$ cat src/rtl/qec_syndrome_extractor.sv
// ---------------------------------------------------------------------------
// qec_syndrome_extractor
//
// Upstream stage of the Steane decoder. On a measure_start request it runs
// NUM_ROUNDS stabilizer readout rounds against the readout front-end. It
// majority-votes each of the 6 stabilizer bits and then presents a stable
// syndrome to the QEC feedback controller, together with a one-cycle
// measure_done pulse.
//
// Parameters
//   NUM_ROUNDS      readout rounds per measurement (odd, 1..7)
//   TIMEOUT_CYCLES  max cycles waiting for meas_valid in one round (1..65535)
//
// Ports
//   clk                in   system clock
//   rst_n              in   synchronous active-low reset
//   measure_start      in   level request from the controller
//   measure_done       out  one-cycle pulse, syndrome_x/z valid
//   syndrome_x[2:0]    out  voted X-stabilizer bits (decoder address [5:3])
//   syndrome_z[2:0]    out  voted Z-stabilizer bits (decoder address [2:0])
//   meas_timeout       out  set with measure_done if a round timed out
//   meas_req           out  one-cycle pulse requesting one readout round
//   meas_valid         in   readout result valid (one cycle per round)
//   meas_bits[5:0]     in   raw round result, [5:3]=X, [2:0]=Z
//   syndrome_unstable  out  per-bit round disagreement flags
//
// Optional feature macro: QEC_SYNDROME_UNSTABLE_EN
//   defined   -> syndrome_unstable is registered in VOTE
//   undefined -> syndrome_unstable is tied to zero
// ---------------------------------------------------------------------------
module qec_syndrome_extractor #(
  parameter int NUM_ROUNDS     = 3,
  parameter int TIMEOUT_CYCLES = 255
) (
  input  logic       clk,
  input  logic       rst_n,
  input  logic       measure_start,
  output logic       measure_done,
  output logic [2:0] syndrome_x,
  output logic [2:0] syndrome_z,
  output logic       meas_timeout,
  output logic       meas_req,
  input  logic       meas_valid,
  input  logic [5:0] meas_bits,
  output logic [5:0] syndrome_unstable
);

  localparam int CW = $clog2(NUM_ROUNDS + 1);
  localparam int TW = $clog2(TIMEOUT_CYCLES + 1);

  localparam logic [CW-1:0] ROUNDS_C = CW'(NUM_ROUNDS);
  localparam logic [CW-1:0] HALF_C   = CW'(NUM_ROUNDS / 2);
  localparam logic [TW-1:0] TO_MAX_C = TW'(TIMEOUT_CYCLES);
  // Value of the timeout counter in the last allowed idle WAIT cycle.
  localparam logic [TW-1:0] TO_HIT_C = TW'(TIMEOUT_CYCLES - 1);

  typedef enum logic [2:0] {
    S_IDLE,
    S_REQUEST,
    S_WAIT,
    S_VOTE,
    S_DONE
  } state_t;

  state_t        state;
  state_t        state_next;

  logic [CW-1:0] vote_cnt [6];
  logic [CW-1:0] round_cnt;
  logic [TW-1:0] to_cnt;
  logic          timed_out;

  logic          round_last;
  logic          timeout_hit;
  logic [5:0]    voted;

  // Accepting this round's result completes the measurement.
  assign round_last  = (round_cnt + CW'(1)) == ROUNDS_C;
  // meas_valid wins over a timeout that would fire in the same cycle.
  assign timeout_hit = !meas_valid && (to_cnt == TO_HIT_C);

  always_comb begin
    for (int i = 0; i < 6; i++) begin
      voted[i] = vote_cnt[i] > HALF_C;
    end
  end

  // ---------------------------------------------------------------------------
  // FSM: state register
  // ---------------------------------------------------------------------------
  // NOTE: sequential state uses non-blocking assignments so every flop
  // samples the pre-edge values, independent of block evaluation order.
  always_ff @(posedge clk) begin
    if (!rst_n) begin
      state <= S_IDLE;
    end else begin
      state <= state_next;
    end
  end

  // ---------------------------------------------------------------------------
  // FSM: next-state logic
  // ---------------------------------------------------------------------------
  // NOTE: state_next gets a default before the case so no path leaves it
  // unassigned, which would otherwise infer a latch.
  always_comb begin
    state_next = state;
    unique case (state)
      S_IDLE:    if (measure_start) state_next = S_REQUEST;
      S_REQUEST: state_next = S_WAIT;
      S_WAIT: begin
        if (meas_valid) begin
          state_next = round_last ? S_VOTE : S_REQUEST;
        end else if (timeout_hit) begin
          state_next = S_VOTE;
        end
      end
      S_VOTE:    state_next = S_DONE;
      S_DONE:    state_next = S_IDLE;
      default:   state_next = S_IDLE;
    endcase
  end

  // ---------------------------------------------------------------------------
  // FSM: outputs decoded from state only
  // ---------------------------------------------------------------------------
  always_comb begin
    meas_req     = 1'b0;
    measure_done = 1'b0;
    unique case (state)
      S_REQUEST: meas_req     = 1'b1;
      S_DONE:    measure_done = 1'b1;
      default:   ;
    endcase
  end

  // ---------------------------------------------------------------------------
  // Datapath: vote/round/timeout counters and registered results
  // ---------------------------------------------------------------------------
  // NOTE: the vote counter array is reset element by element; it is a
  // handful of flops rather than a RAM, and the spec requires it to be
  // cleared on reset so an aborted measurement leaves nothing behind.
  always_ff @(posedge clk) begin
    if (!rst_n) begin
      for (int i = 0; i < 6; i++) vote_cnt[i] <= '0;
      round_cnt    <= '0;
      to_cnt       <= '0;
      timed_out    <= 1'b0;
      meas_timeout <= 1'b0;
      syndrome_x   <= '0;
      syndrome_z   <= '0;
    end else begin
      unique case (state)
        S_IDLE: begin
          if (measure_start) begin
            for (int i = 0; i < 6; i++) vote_cnt[i] <= '0;
            round_cnt    <= '0;
            to_cnt       <= '0;
            timed_out    <= 1'b0;
            meas_timeout <= 1'b0;
          end
        end
        S_REQUEST: to_cnt <= '0;
        S_WAIT: begin
          if (meas_valid) begin
            for (int i = 0; i < 6; i++) begin
              vote_cnt[i] <= vote_cnt[i] + CW'(meas_bits[i]);
            end
            round_cnt <= round_cnt + CW'(1);
          end else if (timeout_hit) begin
            // Abandon the remaining rounds; zeroed counters vote 000/000.
            for (int i = 0; i < 6; i++) vote_cnt[i] <= '0;
            round_cnt <= '0;
            to_cnt    <= '0;
            timed_out <= 1'b1;
          end else if (to_cnt != TO_MAX_C) begin
            to_cnt <= to_cnt + TW'(1);
          end
        end
        S_VOTE: begin
          // Results only move here, so the decoder may sample them late.
          syndrome_x   <= voted[5:3];
          syndrome_z   <= voted[2:0];
          meas_timeout <= timed_out;
        end
        default: ;
      endcase
    end
  end

`ifdef QEC_SYNDROME_UNSTABLE_EN
  logic [5:0] unstable_q;

  // A bit is unstable when the rounds did not all agree on it. After a
  // timeout the counters are zero, so the flags come out as zero too.
  always_ff @(posedge clk) begin
    if (!rst_n) begin
      unstable_q <= '0;
    end else if (state == S_VOTE) begin
      for (int i = 0; i < 6; i++) begin
        unstable_q[i] <= (vote_cnt[i] != '0) && (vote_cnt[i] != ROUNDS_C);
      end
    end
  end

  assign syndrome_unstable = unstable_q;
`else
  assign syndrome_unstable = 6'b0;
`endif

endmodule
$ cat config.mk
export PLATFORM = asap7
export DESIGN_NAME = qec_syndrome_extractor
export DESIGN_NICKNAME = d
export VERILOG_FILES = /design/src/rtl/qec_syndrome_extractor.sv
export SDC_FILE = /design/constraint.sdc
export NUM_CORES = 1
export LEC_CHECK = 0
export BUFFER_PORTS_ARGS = -buffer_cell BUFx4_ASAP7_75t_R
export CORE_MARGIN = 1.2
export CORE_UTILIZATION = 38
export CORNER = WC
export DETAILED_ROUTE_END_ITERATION = 8
export GPL_TIMING_DRIVEN = 0
export SLEW_MARGIN = 15
export SYNTH_ARGS = -nofsm -noshare
export SYNTH_HDL_FRONTEND = slang
export SYNTH_SLANG_ARGS = --single-unit
$ cat constraint.sdc
# times in ps, capacitances in fF
create_clock -name clk -period 480 [get_ports clk]
set_clock_uncertainty 5 [all_clocks]
set_input_delay 24 -clock clk [delete_from_list [all_inputs] [get_ports clk]]
set_output_delay 24 -clock clk [all_outputs]
set_load 2 [all_outputs]
-- Word level (Yosys, flattened, before mapping)
Memories as Yosys holds them, arrays and structs flattened.
Cells that the tools add are included.
- output and inout port bits: 15
- memories: 1
- bits of input ports: 10
- bits in registers: 21
- bits in writable memories: 12
- reductions and logical operators: 11
- magnitude comparators: 6
- bitwise gates (word level): 18
- add/sub/neg operators: 8
- equality and inequality tests: 12
- multiplexer cells: 53
- memories (name ; words ; width ; read ports ; clocked after memory_dff ; wr ports ; line ; source):
    vote_cnt ; 6 ; 2 ; 6 ; 0 ; 6 ; 68 ; logic [CW-1:0] vote_cnt [6];
- operators with widths (operator ; count):
    2-bit 2-to-1 mux ; 22
    8-bit 2-to-1 mux ; 4
    8-bit case mux with 3 select lines ; 1
    1-bit 2-to-1 mux ; 19
    1-bit bitwise OR ; 18
    2-bit by 1-bit adder with 2-bit output ; 6
    2-bit by 1-bit greater-than comparator with 1-bit output (second input constant) ; 6
    3-bit case mux with 4 select lines ; 1
    3-bit 2-to-1 mux ; 3
    8-bit by 1-bit adder with 8-bit output (second input constant) ; 1
    8-bit equality test (second input constant) ; 1
    8-bit inequality test (second input constant) ; 1
    4-bit AND reduction ; 2
    3-bit by 2-bit equality test with 1-bit output (second input constant) ; 2
    2-bit inequality test (second input constant) ; 3
    3-bit inequality test (second input constant) ; 2
    1-bit case mux with 2 select lines ; 2
    2-bit case mux with 2 select lines ; 1
    2-bit AND reduction ; 2
    2-bit nonzero test ; 2
    3-bit by 1-bit equality test with 1-bit output (second input constant) ; 1
    3-bit equality test (second input constant) ; 1
    3-bit logical NOT ; 1
    3-bit AND reduction ; 1
    other kinds (5) ; 5

-- Depth between registers and ports, before layout
Gate-level depths: netlist (run 1).
- word-level depth: 8
- mapped depth: 7
- mapped depth without buffers: 5

-- Least setup slack after synthesis (run 1)
No wires, ideal clock.
- path kind: reg2reg
- from: reg to_cnt[2]
- to: reg to_cnt[6]
- data required time: 448.1 ps
- buffers on the path: 2
- setup slack: 16.6 ps
- cell stages (with the launch flop): 8
- arrival: 431.6 ps
- clock period less this slack: 463.4 ps
- cell sequence: DFFHQNx1 OR5x1 OR5x1 BUFx6f OAI21x1 AO21x2 OA211x2 BUFx6f
- longest elaborated chain between the ends: 5
- ends and longest elaborated chain (item ; line ; source):
    from (decl) ; 70 ; logic [TW-1:0] to_cnt;
    from (signal assigned) ; 177 ; to_cnt <= to_cnt + TW'(1);
    8-bit by 1-bit adder with 8-bit output / 8-bit equality test (equally long branches) ; 177, 80 ;
    8-bit 2-to-1 mux / 1-bit logical AND (equally long branches) ; 176, 80 ;
    8-bit 2-to-1 mux ; 170 ; end else if (timeout_hit) begin
    8-bit 2-to-1 mux ; 165 ; if (meas_valid) begin
    8-bit case mux with 3 select lines ; 153 ; unique case (state)
Several ways; a longest one is shown, not always the timed one. The select of a mux whose other input is x is not followed.
A chain may end at the register's enable or synchronous reset.

-- Final worst setup path (run 1)
- from: reg to_cnt[2]
- to: reg to_cnt[4]
The elaborated chain is that of the path after synthesis.

==> flow_summary.toml, run 1 <==
[worst_setup_path]
rr_worst_depth = 7
worst-path-max-fanout = 9
reg2reg_slack_ps = 9
worstSetupStartpoint = "to_cnt[2]"
slowest_delay_ps = 101
crit_slowest_cell = "DFFHQNx1"
critical_path_class = "flip-flop to flip-flop"
cp_top_family = "simple AND/OR/NAND/NOR gates"
path_buf_inv = 2
crit-reg2reg-launch = "to_cnt[2]"
endpoint_kind = "flip-flop"
cp_cell_sequence = "OR5x1, OR5x1, BUFx6f, OAI21x1, AO21x2, BUFx6f, AND3x1"
startpoint_type = "flip-flop"
cp.depth = 7
crit_arrival_ps = 523
required_ps = 532

[die]
dieWidth_um = 10.5
start_util_pct = 39.9
die-area_um2 = 111
die_h_um = 10.5
rows = 29
io_pins = 25
core_area_um2 = 63.0

[final_layout]
fillers = 357
drive_gt1_share_pct = 38.6
antennaDiodeCount = 0
final_cells = 312
multiInputGateArea_um2 = 12.4
utilization_pct = 49.7
layout_common_cells = "BUFx2 (38), DFFHQNx1 (33), INVx1 (32)"
area_growth_pct = 24.4
final_common_cell = "BUFx2"
nets = 263
regArea_um2 = 9.62

[power]
pwr-share-clk_pct = 40.8
power_density_nw_per_um2 = 4790
p_seq_share_pct = 44.6
power_switching_share_pct = 23.5
p_int_mw = 0.114
power_mw = 0.150
power.switching_mw = 0.0353
ir_drop_mv = 1.77
p_leak_nw = 435
power.share.combinational_pct = 14.5

[logic_synthesis]
ys_warn_count = 1
synth-seq-cells = 33
synthCells = 208
ys_seq_area_share_pct = 38.2
syn_area_um2 = 25.2
syn_area_per_cell_um2 = 0.121
ys_types = 30

[clock_network]
path_clk_slew_ps = 54
cts_tree = "done"
h-tree-depth = 2
ctsRootBufferMaster = "BUFx2"
clk_latency_ps = 77
cts_buffers = 5
ctsLongestPathBuffers = 2
cts_sinks = 33

[drt]
wl_per_cell_um = 1.41
dr_total_vias = 1831
routed_wl_um = 441
ant_nets = 0
vias_per_cell = 5.87
drt_iter0_markers = 31
drc = 0
first_pass_iters = 3

[global_routing]
grt.total_usage_pct = 5.05
grt_pass1_wl_um = 729
grt_pass1_vias = 1690
overflow = 0
grt_max_degree = 12

[timing]
fmax_mhz = 2120
relSlewSlack_pct = 68.6
period_share_pct = 98.2
setup_viol = 0
finalHoldWorstSlack_ps = 7.71
hold_viol = 0
drv_slew = 0
worstMarginPinSlew_ps = 101
min_period_ps = 471
rsz0062_at_grt = "yes"

[hold_path]
holdPathStages = 4
hp-start = "meas_bits[0]"
hp-class = "input port to flip-flop"

[placed_design]
gp_congestion = 0.517
port_buffers = 18
place_hpwl_um = 323
dp.cells = 289

[flow_run]
drv_cap = 0

[outcome]
status = "finished, final reports clean"
[worst register-to-register path: stages (launching register included)]
cell and delay [ps]:
DFFHQNx1 101, OR5x1 86, OR5x1 80, BUFx6f 38, OAI21x1 25, AO21x2 51
BUFx6f 30, AND3x1 34
[area by class of cell]
cell class	count	share of cell area, %
Inverter	32	4.47
Timing Repair Buffer	33	9.59
Buffer	21	5.36
Sequential cell	33	30.7
Tap cell	58	5.40
Multi-Input combinational cell	121	39.7
Tie cell	6	0.838
Clock buffer	8	3.87
[what timing repair did]
action | in CTS | in global routing
endpoints found under the hold margin | 11 | 2
pin swaps | 1 | 3
hold buffers | 7 | 2
resized for setup | 0 | 1
setup buffers | 2 | 4
endpoints found under the setup margin | 1 | 1
[power groups by stage]
stage / registers, mW / logic, mW / clock network (mW)
2_1_floorplan: 0.0697 / 0.0151 / 0
3_3_place_gp: 0.0698 / 0.0202 / 0
3_5_place_dp: 0.0698 / 0.0202 / 0
4_1_cts: 0.0670 / 0.0210 / 0.0622
5_1_grt: 0.0671 / 0.0232 / 0.0642
6_report: 0.0670 / 0.0218 / 0.0613
[Yosys cell counts]
| library cell | number | area share [%] |
|---|---|---|
| OR3x1 | 1 | 0.35 |
| OR4x2 | 1 | 0.46 |
| OR2x4 | 1 | 0.46 |
| TIELOx1 | 1 | 0.17 |
| AND3x1 | 22 | 7.6 |
| OA31x2 | 1 | 0.87 |
| NOR2x1 | 3 | 1.0 |
| OR2x2 | 4 | 1.4 |
| XNOR2x2 | 1 | 0.64 |
| AOI221x1 | 1 | 0.81 |
| BUFx2 | 19 | 5.5 |
| OR5x1 | 3 | 1.4 |
| BUFx6f | 2 | 1.2 |
| OAI21x1 | 8 | 3.7 |
| NAND2x1 | 9 | 3.1 |
| OR4x1 | 3 | 1.2 |
| AO32x1 | 1 | 0.46 |
| AND2x2 | 5 | 1.7 |
| OAI22x1 | 1 | 0.58 |
| OA21x2 | 8 | 3.2 |
| AOI21x1 | 9 | 4.2 |
| INVx1 | 32 | 5.6 |
| AO22x1 | 1 | 0.52 |
| AND4x1 | 3 | 1.2 |
| AO31x2 | 1 | 0.93 |
| AO21x2 | 1 | 0.41 |
| AO22x2 | 1 | 0.58 |
| AO21x1 | 21 | 7.3 |
| OA211x2 | 11 | 5.1 |
| DFFHQNx1 | 33 | 38 |
[sequential cells by signal, indices dropped and copies added, names as in the netlist]
signal,flops
syndrome_z,3
round_cnt,2
vote_cnt,12
to_cnt,8
timed_out,1
syndrome_x,3
state,3
meas_timeout,1
[per-layer routing]
layer	vias to the layer above	global-route usage (%)	wire, µm
M1	784	-	-
M2	938	11.6	192
M3	89	9.11	196
M4	20	2.07	33
M5	0	1.92	18
M6	0	0	0
M7	-	0	0
[logic make-up (layout without fill, tap and decap cells)]
logic type / Yosys count / count (layout) / share of synthesized area, %
AO/OA/AOI/OAI: 65 / 65 / 28.7
AND/OR/NAND/NOR: 55 / 55 / 20.0
buffers and inverters: 53 / 94 / 12.2
flip-flops: 33 / 33 / 38.2
other: 1 / 6 / 0.174
XOR/XNOR: 1 / 1 / 0.637
[through the flow]
step	instance area [µm²]	setup WS [ps]	setup TNS [ps]
after floorplan	25.4	16.6	0
after global placement	28.9	-7.01	-7.01
after detailed placement	28.9	-7.55	-7.55
after CTS	30.8	0.415	0
after global routing	31.3	-2.48	-4.80
final	31.3	8.73	0
[final timing paths]
path / to
setup / recovery: to_cnt[4]
hold / removal: vote_cnt[0][0]
setup reg to reg: to_cnt[4]
hold reg to reg: meas_timeout
Note: power is estimated with default switching activity, not from simulation.
==> run 2, diff against run 1 <==
==> constraint.sdc (replaced) <==
# times in ps, capacitances in fF
create_clock -name clk -period 480 [get_ports clk]
set_clock_uncertainty 5 [all_clocks]
set_input_delay 96 -clock clk [delete_from_list [all_inputs] [get_ports clk]]
set_output_delay 96 -clock clk [all_outputs]
set_load 2 [all_outputs]
==> flow_summary.toml, run 2 (synthesis gave the netlist of run 1 again) <==
[outcome]
status = "finished, final reports clean"

[die]
die-area_um2 = 111
rows = 29
start_util_pct = 39.9
core_area_um2 = 63.0
io_pins = 25
die_h_um = 10.5
dieWidth_um = 10.5

[timing]
setup_viol = 0
relSlewSlack_pct = 68.1
rsz0062_at_grt = "yes"
hold_viol = 0
min_period_ps = 473
period_share_pct = 98.6
drv_slew = 0
worstMarginPinSlew_ps = 102
fmax_mhz = 2110
layout_setup_ws_ps = 6.95

[final_layout]
top_register = "vote_cnt"
nets = 254
fillers = 349
area_growth_pct = 21.8
final_cells = 303
utilization_pct = 48.6
drive_gt1_share_pct = 36.3
final_common_cell = "DFFHQNx1"
largestRegisters = "vote_cnt x12, to_cnt x8"
antennaDiodeCount = 0
largest_reg_flops = 12
layout_common_cells = "DFFHQNx1 (33), INVx1 (32), BUFx2 (29)"

[drt]
ant_nets = 0
vias_per_cell = 5.94
wl_m4_um = 30
m2Wirelength_um = 195
route.m3.wl_um = 194
wl_per_cell_um = 1.45
dr_total_vias = 1801
drt_iter0_markers = 23
routed_wl_um = 438
first_pass_iters = 3
drc = 0

[clock_network]
ctsRootBufferMaster = "BUFx2"
h-tree-depth = 2
cts_buffers = 5
path_clk_slew_ps = 53
cts_sinks = 33
clk_latency_ps = 78
ctsLongestPathBuffers = 2
cts_tree = "done"
hold_buffers = 0

[worst_setup_path]
critical_path_class = "flip-flop to flip-flop"
startpoint_type = "flip-flop"
crit-reg2reg-launch = "to_cnt[2]"
crit_slowest_cell = "DFFHQNx1"
rr_worst_depth = 7
reg2reg_slack_ps = 7
slowest_delay_ps = 102
crit_arrival_ps = 525
reg2reg_to = "to_cnt[4]"
endpoint_kind = "flip-flop"
worst-path-max-fanout = 9
required_ps = 532
cp_cell_sequence = "OR5x1, OR5x1, BUFx6f, OAI21x1, AO21x2, BUFx6f, AND3x1"

[hold_path]
min_to = "vote_cnt[1][0]"
hp-start = "meas_bits[1]"
hp-class = "input port to flip-flop"
holdPathStages = 3

[global_routing]
grt.total_usage_pct = 5.04
overflow = 0
grt_max_degree = 12
grt_pass1_wl_um = 727
grt_pass1_vias = 1676

[power]
pwr-share-clk_pct = 41.1
p_seq_share_pct = 44.9
power_switching_share_pct = 23.5
power.share.combinational_pct = 14.0
p_leak_nw = 426
p_int_mw = 0.114
power_density_nw_per_um2 = 4870
ir_drop_mv = 1.77
power.switching_mw = 0.0351

[placed_design]
place_hpwl_um = 323
gp_congestion = 0.517
port_buffers = 18
pre_cts_slack_ps = -7.55
dp.cells = 289

[flow_run]
drv_cap = 0
-- run 2: metal layers --
layer | vias up | GRT usage (%) | share of wire (%)
M1 | 766 | - | -
M2 | 929 | 11.6 | 45
M3 | 85 | 9.16 | 44
M4 | 21 | 2.07 | 6.8
M5 | 0 | 1.84 | 4.1
M6 | 0 | 0 | 0
M7 | - | 0 | 0
-- run 2: critical path: cells and delay by family (launching register included) --
family          cells  cell delay [ps]
flops               1              102
simple gates        3              199
compound gates      2               75
buf+inv             2               68
-- run 2: area by class of cell --
cell class	instances	area, µm²	area share (%)
buffer	21	1.68	5.47
clock buffer	8	1.21	3.95
inverter	32	1.40	4.57
multi-input combinational	121	12.4	40.6
sequential	33	9.62	31.4
tap	58	1.69	5.52
tie	6	0.262	0.856
timing repair buffer	24	2.35	7.66
-- run 2: power by group through the flow --
| stage | sequential, mW | clock, mW | combinational [mW] |
|---|---|---|---|
| final | 0.0670 | 0.0613 | 0.0209 |
| after global routing | 0.0671 | 0.0642 | 0.0222 |
| after CTS | 0.0670 | 0.0622 | 0.0203 |
| after detailed placement | 0.0698 | 0 | 0.0202 |
| after global placement | 0.0698 | 0 | 0.0202 |
| after floorplan | 0.0697 | 0 | 0.0151 |
-- run 2: metrics by stage --
stage	hold slack [ps]	power, mW	instance area, µm²	TNS [ps]
4_1_cts	53.3	0.149	30.3	0
3_3_place_gp	91.8	0.0900	28.9	-7.01
6_report	55.9	0.149	30.6	0
5_1_grt	48.6	0.153	30.6	-4.80
2_1_floorplan	88.6	0.0848	25.4	0
3_5_place_dp	92.7	0.0900	28.9	-7.55
-- run 2: what timing repair did --
action	in CTS	in global routing
resized for setup	0	1
endpoints found under the setup margin	1	1
pin swaps	1	3
setup buffers	2	4
-- run 2: how the worst max path moves through the flow --
stage,from,endpoint,slack (ps),cells past startpoint
2_1_floorplan,to_cnt[2],to_cnt[6],17,7
3_3_place_gp,to_cnt[5],to_cnt[6],-7,7
3_5_place_dp,to_cnt[2],to_cnt[6],-8,7
4_1_cts,to_cnt[5],to_cnt[6],0.4,7
5_1_grt,to_cnt[2],to_cnt[4],-2,7
6_report,to_cnt[2],to_cnt[4],7,7
